`config.mk`:
```
export PLATFORM = asap7
export DESIGN_NAME = control_unit
export DESIGN_NICKNAME = d
export VERILOG_FILES = /design/src/rtl/control_unit.sv
export SDC_FILE = /design/constraint.sdc
export NUM_CORES = 1
export LEC_CHECK = 0
export BUFFER_PORTS_ARGS = -buffer_cell BUFx2_ASAP7_75t_R
export CAP_MARGIN = 25
export CORE_ASPECT_RATIO = 1.75
export CORE_MARGIN = 1.2
export CORE_UTILIZATION = 43
export CORNER = BC
export DETAILED_ROUTE_END_ITERATION = 10
export GPL_ROUTABILITY_DRIVEN = 0
export GPL_TIMING_DRIVEN = 0
export PLACE_DENSITY = 0.8
export REMOVE_ABC_BUFFERS = 1
export SLEW_MARGIN = 0
export SYNTH_ARGS = -nofsm -noshare
export SYNTH_HDL_FRONTEND = slang
export SYNTH_SLANG_ARGS = --single-unit
```
`constraint.sdc`:
```
# times in ps, capacitances in fF
create_clock -name Clock -period 170 [get_ports Clock]
set_input_delay 8.5 -clock Clock [delete_from_list [all_inputs] [get_ports Clock]]
set_output_delay 8.5 -clock Clock [all_outputs]
set_load 3 [all_outputs]
```
`src/rtl/control_unit.sv`:
```
// Multi-cycle instruction controller: decodes mv/mvi/add/sub from a latched IR
// into bus-select and register-enable strobes over states T0..T3.
module control_unit (
  input  logic        Clock,
  input  logic        Reset,
  input  logic        Run,
  input  logic [15:0] DIN,
  output logic [0:7]  Rout,
  output logic        Gout,
  output logic        DINout,
  output logic [0:7]  Rin,
  output logic        IRin,
  output logic        Ain,
  output logic        Gin,
  output logic        AddSub,
  output logic        Done,
  output logic [1:0]  dbg_state
);

  typedef enum logic [1:0] {T0 = 2'd0, T1 = 2'd1, T2 = 2'd2, T3 = 2'd3} state_t;

  localparam logic [2:0] OP_MV  = 3'b000;
  localparam logic [2:0] OP_MVI = 3'b001;
  localparam logic [2:0] OP_ADD = 3'b010;
  localparam logic [2:0] OP_SUB = 3'b011;

  state_t     state, state_next;
  logic [8:0] ir;
  logic [2:0] opcode, x, y;
  logic       is_arith;

  assign opcode    = ir[8:6];
  assign x         = ir[5:3];
  assign y         = ir[2:0];
  assign is_arith  = (opcode == OP_ADD) || (opcode == OP_SUB);
  assign dbg_state = state;

  always_ff @(posedge Clock) begin
    if (Reset) begin
      state <= T0;
      ir    <= '0;
    end else begin
      state <= state_next;
      if (IRin) ir <= DIN[15:7];
    end
  end

  // Handshake: Run is a request accepted only while in T0 (IRin=1 acknowledges
  // it); Done pulses on the final cycle of the instruction, after which the
  // controller is back in T0 and ready for the next Run.
  always_comb begin
    Rout       = '0;
    Rin        = '0;
    Gout       = 1'b0;
    DINout     = 1'b0;
    IRin       = 1'b0;
    Ain        = 1'b0;
    Gin        = 1'b0;
    AddSub     = 1'b0;
    Done       = 1'b0;
    state_next = T0;
    if (!Reset) begin
      case (state)
        T0: begin
          IRin       = Run;
          state_next = Run ? T1 : T0;
        end
        T1: begin
          case (opcode)
            OP_MV: begin
              Rout[y] = 1'b1;
              Rin[x]  = 1'b1;
              Done    = 1'b1;
            end
            OP_MVI: begin
              DINout = 1'b1;
              Rin[x] = 1'b1;
              Done   = 1'b1;
            end
            OP_ADD, OP_SUB: begin
              Rout[x]    = 1'b1;
              Ain        = 1'b1;
              state_next = T2;
            end
            default: Done = 1'b1;
          endcase
        end
        // T2/T3 are only entered for add/sub; any other IR here falls back to T0 silently.
        T2: begin
          if (is_arith) begin
            Rout[y]    = 1'b1;
            Gin        = 1'b1;
            AddSub     = (opcode == OP_SUB);
            state_next = T3;
          end
        end
        T3: begin
          if (is_arith) begin
            Gout   = 1'b1;
            Rin[x] = 1'b1;
            Done   = 1'b1;
          end
        end
        default: state_next = T0;
      endcase
    end
  end

endmodule

```
==> metrics.csv, run 1 <==
metric,value,unit
outcome,"finished, violations left",
failing checks,setup timing,
mapped cell area,12.2,um^2
Crit Path Max Fanout,7,
unrepaired setup endpoints after global routing,yes,
CTS Root Buffer Type,BUFx2,
diode count,0,
"Hold Violations, Final",0,
highest clock rate,4980,MHz
overall global routing resource usage,5.93,%
drt initial violations,40,
Pre-Repair DR Iteration Count,2,
number of distinct library cells after synthesis,28,
routed length per instance,1.44,um
ANT nets after route,0,
input/output buffers,36,
share of layout cells above drive strength 1,56.6,%
Die Ht,9.44,um
Internal,0.180,mW
nets@finish,179,
sw frac,32.0,%
Fillers,169,
Core ar.,26.6,um^2
CTS tree,done,
wl on M2,91,um
Tightest Pin Transition,55.4,ps
Num CTS Buffers,3,
"wirelength, routed",301,um
DR WL M4,23,um
P_sw,0.0849,mW
Initial Utilization,45.8,%
max-slew violation count,0,
number of global-route vias before repair,1086,
Final setup viols,19,
crit path DAT,192,ps
Syn Area/Cell,0.114,um^2
minimum clock period,201,ps
PnR worst setup slack,-31.0,ps
Final Instance Count excl. Fillers,209,
DRC Markers,0,
"Seq/Total Area, Yosys",26.3,%
Worst Skew,1.41,ps
required time of the critical path,162,ps
Hold Crit Depth,2,
clk sinks,11,
Static Leak,12.5,nW
final worst path period share,118,%
combinational fraction of design power,30.7,%
Die Width,6.42,um
R2R depth,5,
vias per cell,5.89,
Sequential Area,3.27,um^2
final core utilization,68.2,%
clock power share,24.0,%
CP Capture Type,primary output,
GR Overflow Total,0,
sequential fraction of design power,45.3,%
M3 routed WL,161,um
CTS H-tree lvls,1,
DP Worst Slack,-24.8,ps
row cnt,25,
Layout area overhead,48.8,%
cells after synthesis,107,
"leading cell types in the layout, fill and taps excluded","BUFx2, BUFx3, INVx1",
Max VDD drop,0.00263,V
Critical Path Source Type,flip-flop,
Max Buffers Root-to-Sink,2,
largest net degree at the start of global routing,21,
Slew HR,82.7,%
synth warn,1,
"most common cell after layout, fill and taps aside",BUFx2,
reg2reg setup slack,7,ps
overall via count from detail_route,1230,
Worst-Skew Late Latency,29,ps
io pins,44,
number of synthesized register bits,11,
Worst Hold Class,in -> reg,
Die ar.,60.7,um^2
placed insts,185,
critical path class,reg -> out,
clock-pin slew on the worst setup and hold paths,15,ps
P per Cell Area,14600,mW/mm^2
DP HPWL,217,um
first-pass GRT wire length,469,um
Multi-input gate area,7.42,um^2
MaxCap Viol Count,0,
## area by class of cell
cell class	instances	area share, %
multi-input cells	71	40.9
repair buffers	55	26.4
flip-flops and latches	11	18.0
well taps	50	8.04
inverters	18	5.06
clock buffers	4	1.61
## through the flow
stage | TNS (ps) | power (mW) | instance area (um^2) | hold WS (ps)
final | -462 | 0.265 | 18.1 | 4.87
after global routing | -572 | 0.273 | 18.1 | 4.21
after floorplan | -140 | 0.171 | 11.4 | 3.23
after CTS | -455 | 0.258 | 17.4 | 0.351
after global placement | -259 | 0.188 | 15.5 | 30.9
after detailed placement | -284 | 0.188 | 15.5 | 31.1
## power by group through the flow
stage / Combinational [mW] / Clock (mW) / Sequential, mW
finish: 0.0815 / 0.0636 / 0.120
global route: 0.0850 / 0.0672 / 0.121
CTS: 0.0741 / 0.0641 / 0.120
detailed placement: 0.0640 / 0 / 0.124
global placement: 0.0634 / 0 / 0.124
floorplan: 0.0483 / 0 / 0.123
## final timing paths
check                                   from            to
worst max-delay path            dbg_state[1]        Rin[3]
worst min register to register         ir[7]  dbg_state[1]
worst min-delay path                   Reset  dbg_state[0]
worst max register to register  dbg_state[0]         ir[5]
## timing repair
item / in CTS / in global routing
gates cloned: 0 / 1
pin swaps: 11 / 6
endpoints found under the hold margin: 7 / 2
hold buffers: 7 / 2
setup endpoints to repair: 30 / 20
setup buffers: 4 / 6
resized for setup: 31 / 0
## cell families after synthesis
| logic type | Yosys count | share of synthesized area (%) |
|---|---|---|
| xor gates and xnor gates | 2 | 2.63 |
| and+or+nand+nor | 46 | 35.6 |
| AOI/OAI and AO/OA | 22 | 21.4 |
| DFF | 11 | 26.3 |
| buffers and inverters | 26 | 14.0 |
## routing by layer
| layer | GRT usage (%) | part of all wire (%) | vias to the layer above |
|---|---|---|---|
| M6 | 0 | 0 | 0 |
| M4 | 1.65 | 7.6 | 28 |
| M3 | 12.2 | 53 | 95 |
| M5 | 4.04 | 8.0 | 0 |
| M1 | - | - | 488 |
| M7 | 0 | 0 | - |
| M2 | 11.0 | 30 | 619 |
## synthesized netlist by cell type (all sizes together)
cell / count / area (um^2)
INV: 18 / 0.919
AND3: 11 / 0.962
DFFHQN: 11 / 3.21
OA211: 11 / 1.28
NAND2: 9 / 0.787
BUF: 8 / 0.787
AO32: 7 / 0.816
NOR2: 6 / 0.642
AND2: 4 / 0.350
AND4: 4 / 0.408
OR3: 4 / 0.350
OR4: 4 / 0.408
OR5: 2 / 0.233
AND5: 1 / 0.117
AOI211: 1 / 0.175
AOI21: 1 / 0.117
OA21: 1 / 0.102
OAI21: 1 / 0.117
OR2: 1 / 0.0875
XNOR2: 1 / 0.160
XOR2: 1 / 0.160
## critical path, stage by stage, from the launching register on
cell and delay [ps]:
DFFHQNx2 56, XOR2x2 24, OR3x1 27, NOR2x2 15, AND4x1 24, BUFx3 16
## sequential cells by signal (all words and copies together) (netlist names)
signal / cells
dbg_state: 2
ir: 9
Note: power is estimated with default switching activity, not from simulation.
==> run 2: changes to the inputs <==
--- a/config.mk
+++ b/config.mk
@@ -7,15 +7,16 @@
 export LEC_CHECK = 0
 export BUFFER_PORTS_ARGS = -buffer_cell BUFx2_ASAP7_75t_R
 export CAP_MARGIN = 25
-export CORE_ASPECT_RATIO = 1.75
 export CORE_MARGIN = 1.2
-export CORE_UTILIZATION = 43
+export CORE_UTILIZATION = 47
 export CORNER = BC
 export DETAILED_ROUTE_END_ITERATION = 10
 export GPL_ROUTABILITY_DRIVEN = 0
 export GPL_TIMING_DRIVEN = 0
-export PLACE_DENSITY = 0.8
+export HOLD_SLACK_MARGIN = 8.0
+export PLACE_DENSITY = 0.86
 export REMOVE_ABC_BUFFERS = 1
+export SETUP_SLACK_MARGIN = 20.0
 export SLEW_MARGIN = 0
 export SYNTH_ARGS = -nofsm -noshare
 export SYNTH_HDL_FRONTEND = slang
==> run 2 against run 1 <==
The run still ends with setup timing unresolved. Sequential power hardly changed. Die area shrank 7.5%. Fmax up 0.83%. Design area grew 3.7%. Largest power group unchanged. Highest routed layer unchanged.
==> metrics.csv, run 2 (same netlist as run 1, synthesis figures left out) <==
metric,value,unit,change
Worst-Skew Late Latency,29,ps,about the same
largest net degree at the start of global routing,14,,-33%
Max VDD drop,0.00581,V,+120%
final worst path period share,117,%,-0.98 points
Die ar.,56.1,um^2,-7.5%
Initial Utilization,49.9,%,+4.1 points
required time of the critical path,162,ps,about the same
M3 routed WL,170,um,+5.6%
share of layout cells above drive strength 1,59.3,%,+2.7 points
nets@finish,187,,+4.5%
number of global-route vias before repair,1145,,+5.4%
Tightest Pin Transition,53.7,ps,-1.71 ps
minimum clock period,199,ps,-1.66 ps
Pre-Repair DR Iteration Count,2,,unchanged
PnR worst setup slack,-29.3,ps,+1.66 ps
reg2reg start,dbg_state[1],,
Crit Path Max Fanout,5,,-2
crit path DAT,191,ps,-2 ps
drt initial violations,70,,+75%
io pins,44,,unchanged
P per Cell Area,14700,mW/mm^2,+0.54%
Final setup viols,19,,unchanged
Overall Power,0.277,mW,+4.3%
wl on M2,104,um,+14%
input/output buffers,36,,unchanged
Die Width,7.49,um,+17%
"leading cell types in the layout, fill and taps excluded","BUFx3, BUFx2, INVx1",,
Die Ht,7.49,um,-21%
Layout area overhead,54.3,%,
max reg flops,9,,unchanged
MaxCap Viol Count,0,,unchanged
routed length per instance,1.61,um,+12%
DP HPWL,209,um,-3.7%
failing checks,setup timing,,
unrepaired setup endpoints after global routing,yes,,
Max Buffers Root-to-Sink,2,,unchanged
overall global routing resource usage,6.64,%,+0.72 points
overall via count from detail_route,1301,,+5.8%
DRC Markers,0,,unchanged
CTS H-tree lvls,1,,unchanged
clk sinks,11,,unchanged
CP Capture Type,primary output,,
"Hold Violations, Final",0,,unchanged
Worst Skew,1.70,ps,+0.289 ps
first-pass GRT wire length,493,um,+5.1%
ANT nets after route,0,,unchanged
GR Overflow Total,0,,unchanged
highest clock rate,5020,MHz,+0.83%
clock-pin slew on the worst setup and hold paths,16,ps,about the same
"wirelength, routed",326,um,+8.3%
Slew HR,83.2,%,+0.53 points
CTS tree,done,,
diode count,0,,unchanged
Worst Hold Class,in -> reg,,
DP Worst Slack,-26.9,ps,-2.13 ps
outcome,"finished, violations left",,
"most common cell after layout, fill and taps aside",BUFx3,,
DR WL M4,31,um,+35%
row cnt,18,,-28%
Num CTS Buffers,3,,unchanged
Biggest register,ir,,
Core ar.,24.4,um^2,-8.3%
Static Leak,13.7,nW,+10%
vias per cell,6.41,,+8.9%
Critical Path Source Type,flip-flop,,
origin of the worst min-delay path,DIN[8],,
TNS Setup,-441,ps,+20.8 ps
max-slew violation count,0,,unchanged
Hold WS,10.0,ps,+5.18 ps
Worst Setup SP,dbg_state[1],,
CTS Root Buffer Type,BUFx2,,
critical path class,reg -> out,,
-- run 2: where the power goes --
group / internal [mW] / switching, mW / leakage (nW)
clock: 0.0312 / 0.0334 / 0.174
combinational: 0.0494 / 0.0422 / 11.6
sequential: 0.107 / 0.0132 / 1.94
-- run 2: path summary, 6_finish.rpt --
path,endpoint,slack [ps],cells after the start
setup reg to reg,ir[6],6,6
hold / removal,ir[1],10,3
setup / recovery,Rout[1],-29,5
hold reg to reg,ir[0],62,2
-- run 2: what timing repair did --
item	in CTS	in global routing
gates resized for setup	35	9
setup endpoints to repair	33	32
gates cloned	1	0
setup buffers	8	9
hold endpoints to repair	10	0
hold buffers	10	0
pin swaps	17	15
-- run 2: worst max-delay path, cell delays in order, from the launching register on --
cell and delay [ps]:
DFFHQNx2 54, BUFx3 18, AND4x1 26, OA211x2 25
AO32x1 19, BUFx3 16
-- run 2: final cells by class --
cell class                      instances  area (um^2)
Sequential cell                        11         3.27
Multi-Input combinational cell         71         7.54
Tap cell                               36         1.05
Timing Repair Buffer                   63         5.73
Fill cell                             130         5.60
Clock buffer                            4        0.292
Inverter                               18        0.933
-- run 2: metal layers --
metal	vias up	GRT usage [%]	share of wire, %
M6	0	0	0
M4	24	1.59	9.5
M5	0	3.93	6.4
M1	504	-	-
M7	-	0	0
M3	98	14.5	52
M2	675	12.2	32
-- run 2: metrics by stage --
step / instance area, um^2 / cells / util (%)
after CTS: 17.7 / 194 / 72.3
after global routing: 18.8 / 203 / 77.1
after detailed placement: 15.1 / 171 / 61.8
after global placement: 15.1 / 171 / 61.8
final: 18.8 / 203 / 77.1
after floorplan: 11.4 / 99 / -
==> run 3: changes to the inputs <==
--- a/config.mk
+++ b/config.mk
@@ -7,12 +7,10 @@
 export LEC_CHECK = 0
 export BUFFER_PORTS_ARGS = -buffer_cell BUFx2_ASAP7_75t_R
 export CAP_MARGIN = 25
-export CORE_MARGIN = 1.2
 export CORE_UTILIZATION = 47
 export CORNER = BC
 export DETAILED_ROUTE_END_ITERATION = 10
 export GPL_ROUTABILITY_DRIVEN = 0
-export GPL_TIMING_DRIVEN = 0
 export HOLD_SLACK_MARGIN = 8.0
 export PLACE_DENSITY = 0.86
 export REMOVE_ABC_BUFFERS = 1
==> constraint.sdc (replaced) <==
# times in ps, capacitances in fF
create_clock -name Clock -period 190 [get_ports Clock]
set_input_delay 9.5 -clock Clock [delete_from_list [all_inputs] [get_ports Clock]]
set_output_delay 9.5 -clock Clock [all_outputs]
set_load 3 [all_outputs]
==> run 3 against run 2 <==
Hold slack worse by 1.3 ps. Sequential share of layout area is 1.1 points lower. Core utilization is 4.4 points higher. Non-clock buffer count is 8 higher. The flow still finishes with violations (setup timing). Global-route usage is 1.1 points higher. Critical path type unchanged. Largest power group unchanged. Worst setup slack better by 19 ps.
==> metrics.csv, run 3 (same netlist as run 1, synthesis figures left out) <==
metric,value,unit,change
Critical Path Most Common Cell,BUFx3,,
max-slew violation count,0,,unchanged
P_sw,0.0859,mW,-3.3%
"most common cell after layout, fill and taps aside",BUFx3,,
DP HPWL,203,um,-2.8%
Pre-Repair DR Iteration Count,2,,unchanged
Static Leak,14.8,nW,+7.9%
input/output buffers,36,,unchanged
Overall Power,0.287,mW,+3.8%
Num CTS Buffers,3,,unchanged
M3 routed WL,175,um,+2.9%
Core ar.,24.4,um^2,unchanged
P per Cell Area,14500,mW/mm^2,-1.7%
combinational fraction of design power,31.4,%,-1.7 points
Die Width,7.09,um,-5.3%
minimum clock period,201,ps,
Hold Crit Depth,3,,unchanged
"leading cell types in the layout, fill and taps excluded","BUFx3, BUFx2, INVx1",,
diode count,0,,unchanged
Slew HR,84.2,%,+1.0 points
Worst Hold Class,in -> reg,,
failing checks,setup timing,,
CP Capture Type,primary output,,
Worst-Skew Late Latency,31,ps,about the same
DR WL M4,39,um,+26%
origin of the worst min-delay path,DIN[13],,
sw frac,29.9,%,-2.2 points
Biggest register,ir,,
"Hold Violations, Final",0,,unchanged
MaxCap Viol Count,0,,unchanged
Worst Skew,2.93,ps,+1.22 ps
crit path DAT,191,ps,about the same
largest net degree at the start of global routing,13,,-1
Crit Path Max Fanout,5,,unchanged
nets@finish,194,,+3.7%
outcome,"finished, violations left",,
R2R depth,9,,+3
io pins,44,,unchanged
clock power share,31.2,%,+7.8 points
GR Overflow Total,0,,unchanged
CP peak stage delay,51,ps,-4 ps
row cnt,18,,unchanged
routed length per instance,1.63,um,+1.4%
Final setup viols,18,,-1
unrepaired setup endpoints after global routing,yes,,
Internal,0.201,mW,+7.2%
share of layout cells above drive strength 1,61.5,%,+2.2 points
DRC Markers,0,,unchanged
wl on M2,109,um,+4.8%
cell breakdown of the critical path,BUFx3 -> AND4x1 -> OA211x2 -> AO32x1 -> BUFx3,,
"wirelength, routed",342,um,+4.9%
Worst path slowest cell,DFFHQNx2,,
CTS tree,done,,
critical path class,reg -> out,,
vias per cell,6.29,,-1.9%
max reg flops,9,,unchanged
required time of the critical path,181,ps,+19 ps
reg2reg start,dbg_state[1],,
clk sinks,11,,unchanged
Die ar.,50.3,um^2,-10%
Tightest Pin Transition,50.5,ps,-3.19 ps
final worst path period share,106,%,
Die Ht,7.09,um,-5.3%
overall via count from detail_route,1320,,+1.5%
Initial Utilization,49.9,%,unchanged
clock-pin slew on the worst setup and hold paths,19,ps,+3 ps
Max Buffers Root-to-Sink,2,,unchanged
Layout area overhead,63.0,%,
overall global routing resource usage,7.72,%,+1.1 points
drt initial violations,40,,-43%
Hold WS,8.78,ps,-1.26 ps
sequential fraction of design power,37.3,%,-6.2 points
CTS H-tree lvls,1,,unchanged
CTS Root Buffer Type,BUFx2,,
Worst Setup SP,ir[7],,
first-pass GRT wire length,493,um,unchanged
PnR worst setup slack,-10.8,ps,+18.5 ps
highest clock rate,4980,MHz,
number of global-route vias before repair,1152,,+0.61%
Max VDD drop,0.0102,V,+75%
ANT nets after route,0,,unchanged
Critical Path Source Type,flip-flop,,
[run 3: cell count changes in the layout (fill, tap and decap cells not counted), sizes merged]
cell,delta
BUF,+8
OR3,-1
[run 3: timing repair]
item,in CTS,in global routing
hold buffers,9,4
pin swaps,16,15
cloned,1,1
resized for setup,36,11
setup endpoints to repair,20,32
setup buffers,13,2
hold endpoints to repair,9,4
[run 3: area by class of cell]
| cell class | count | area (um^2) |
|---|---|---|
| clock buffers | 4 | 0.452 |
| well taps | 36 | 1.05 |
| flip-flops and latches | 11 | 3.24 |
| fillers | 110 | 4.53 |
| multi-input cells | 70 | 7.58 |
| repair buffers | 71 | 6.63 |
| inverters | 18 | 0.919 |
[run 3: path summary, 6_finish.rpt]
check	to	slack, ps
worst max-delay path	Rout[1]	-11
worst min-delay path	ir[6]	9
worst max register to register	ir[5]	-1
worst min register to register	dbg_state[1]	58
[run 3: layer usage]
metal | vias up | part of all wire, % | track usage, %
M1 | 516 | - | -
M2 | 660 | 32 | 15.0
M3 | 118 | 51 | 15.8
M6 | 0 | 0 | 0
M7 | - | 0 | 0
M4 | 26 | 11 | 2.59
M5 | 0 | 5.3 | 4.35
[run 3: per-stage QoR]
step	TNS, ps	instances	instance area, um^2	utilization, %	worst slack (ps)
floorplan	0	99	11.4	-	4.48
global placement	0	176	15.5	63.6	14.3
detailed placement	0	176	15.5	63.6	12.4
CTS	-75.4	203	18.8	77.1	-10.7
global route	-230	210	19.9	81.4	-16.4
finish	-116	210	19.9	81.4	-10.8
[run 3: power by group through the flow]
stage          clock, mW  sequential (mW)  combinational (mW)
2_1_floorplan          0            0.110              0.0432
3_3_place_gp           0            0.109              0.0610
3_5_place_dp           0            0.109              0.0621
4_1_cts           0.0885            0.106              0.0800
5_1_grt           0.0935            0.108              0.0934
6_report          0.0897            0.107              0.0903
[run 3: critical path, delay by kind of cell (launching register included)]
family | cells | cell delay (ps)
flops | 1 | 51
compound gates | 2 | 46
simple gates | 1 | 28
buf+inv | 2 | 34
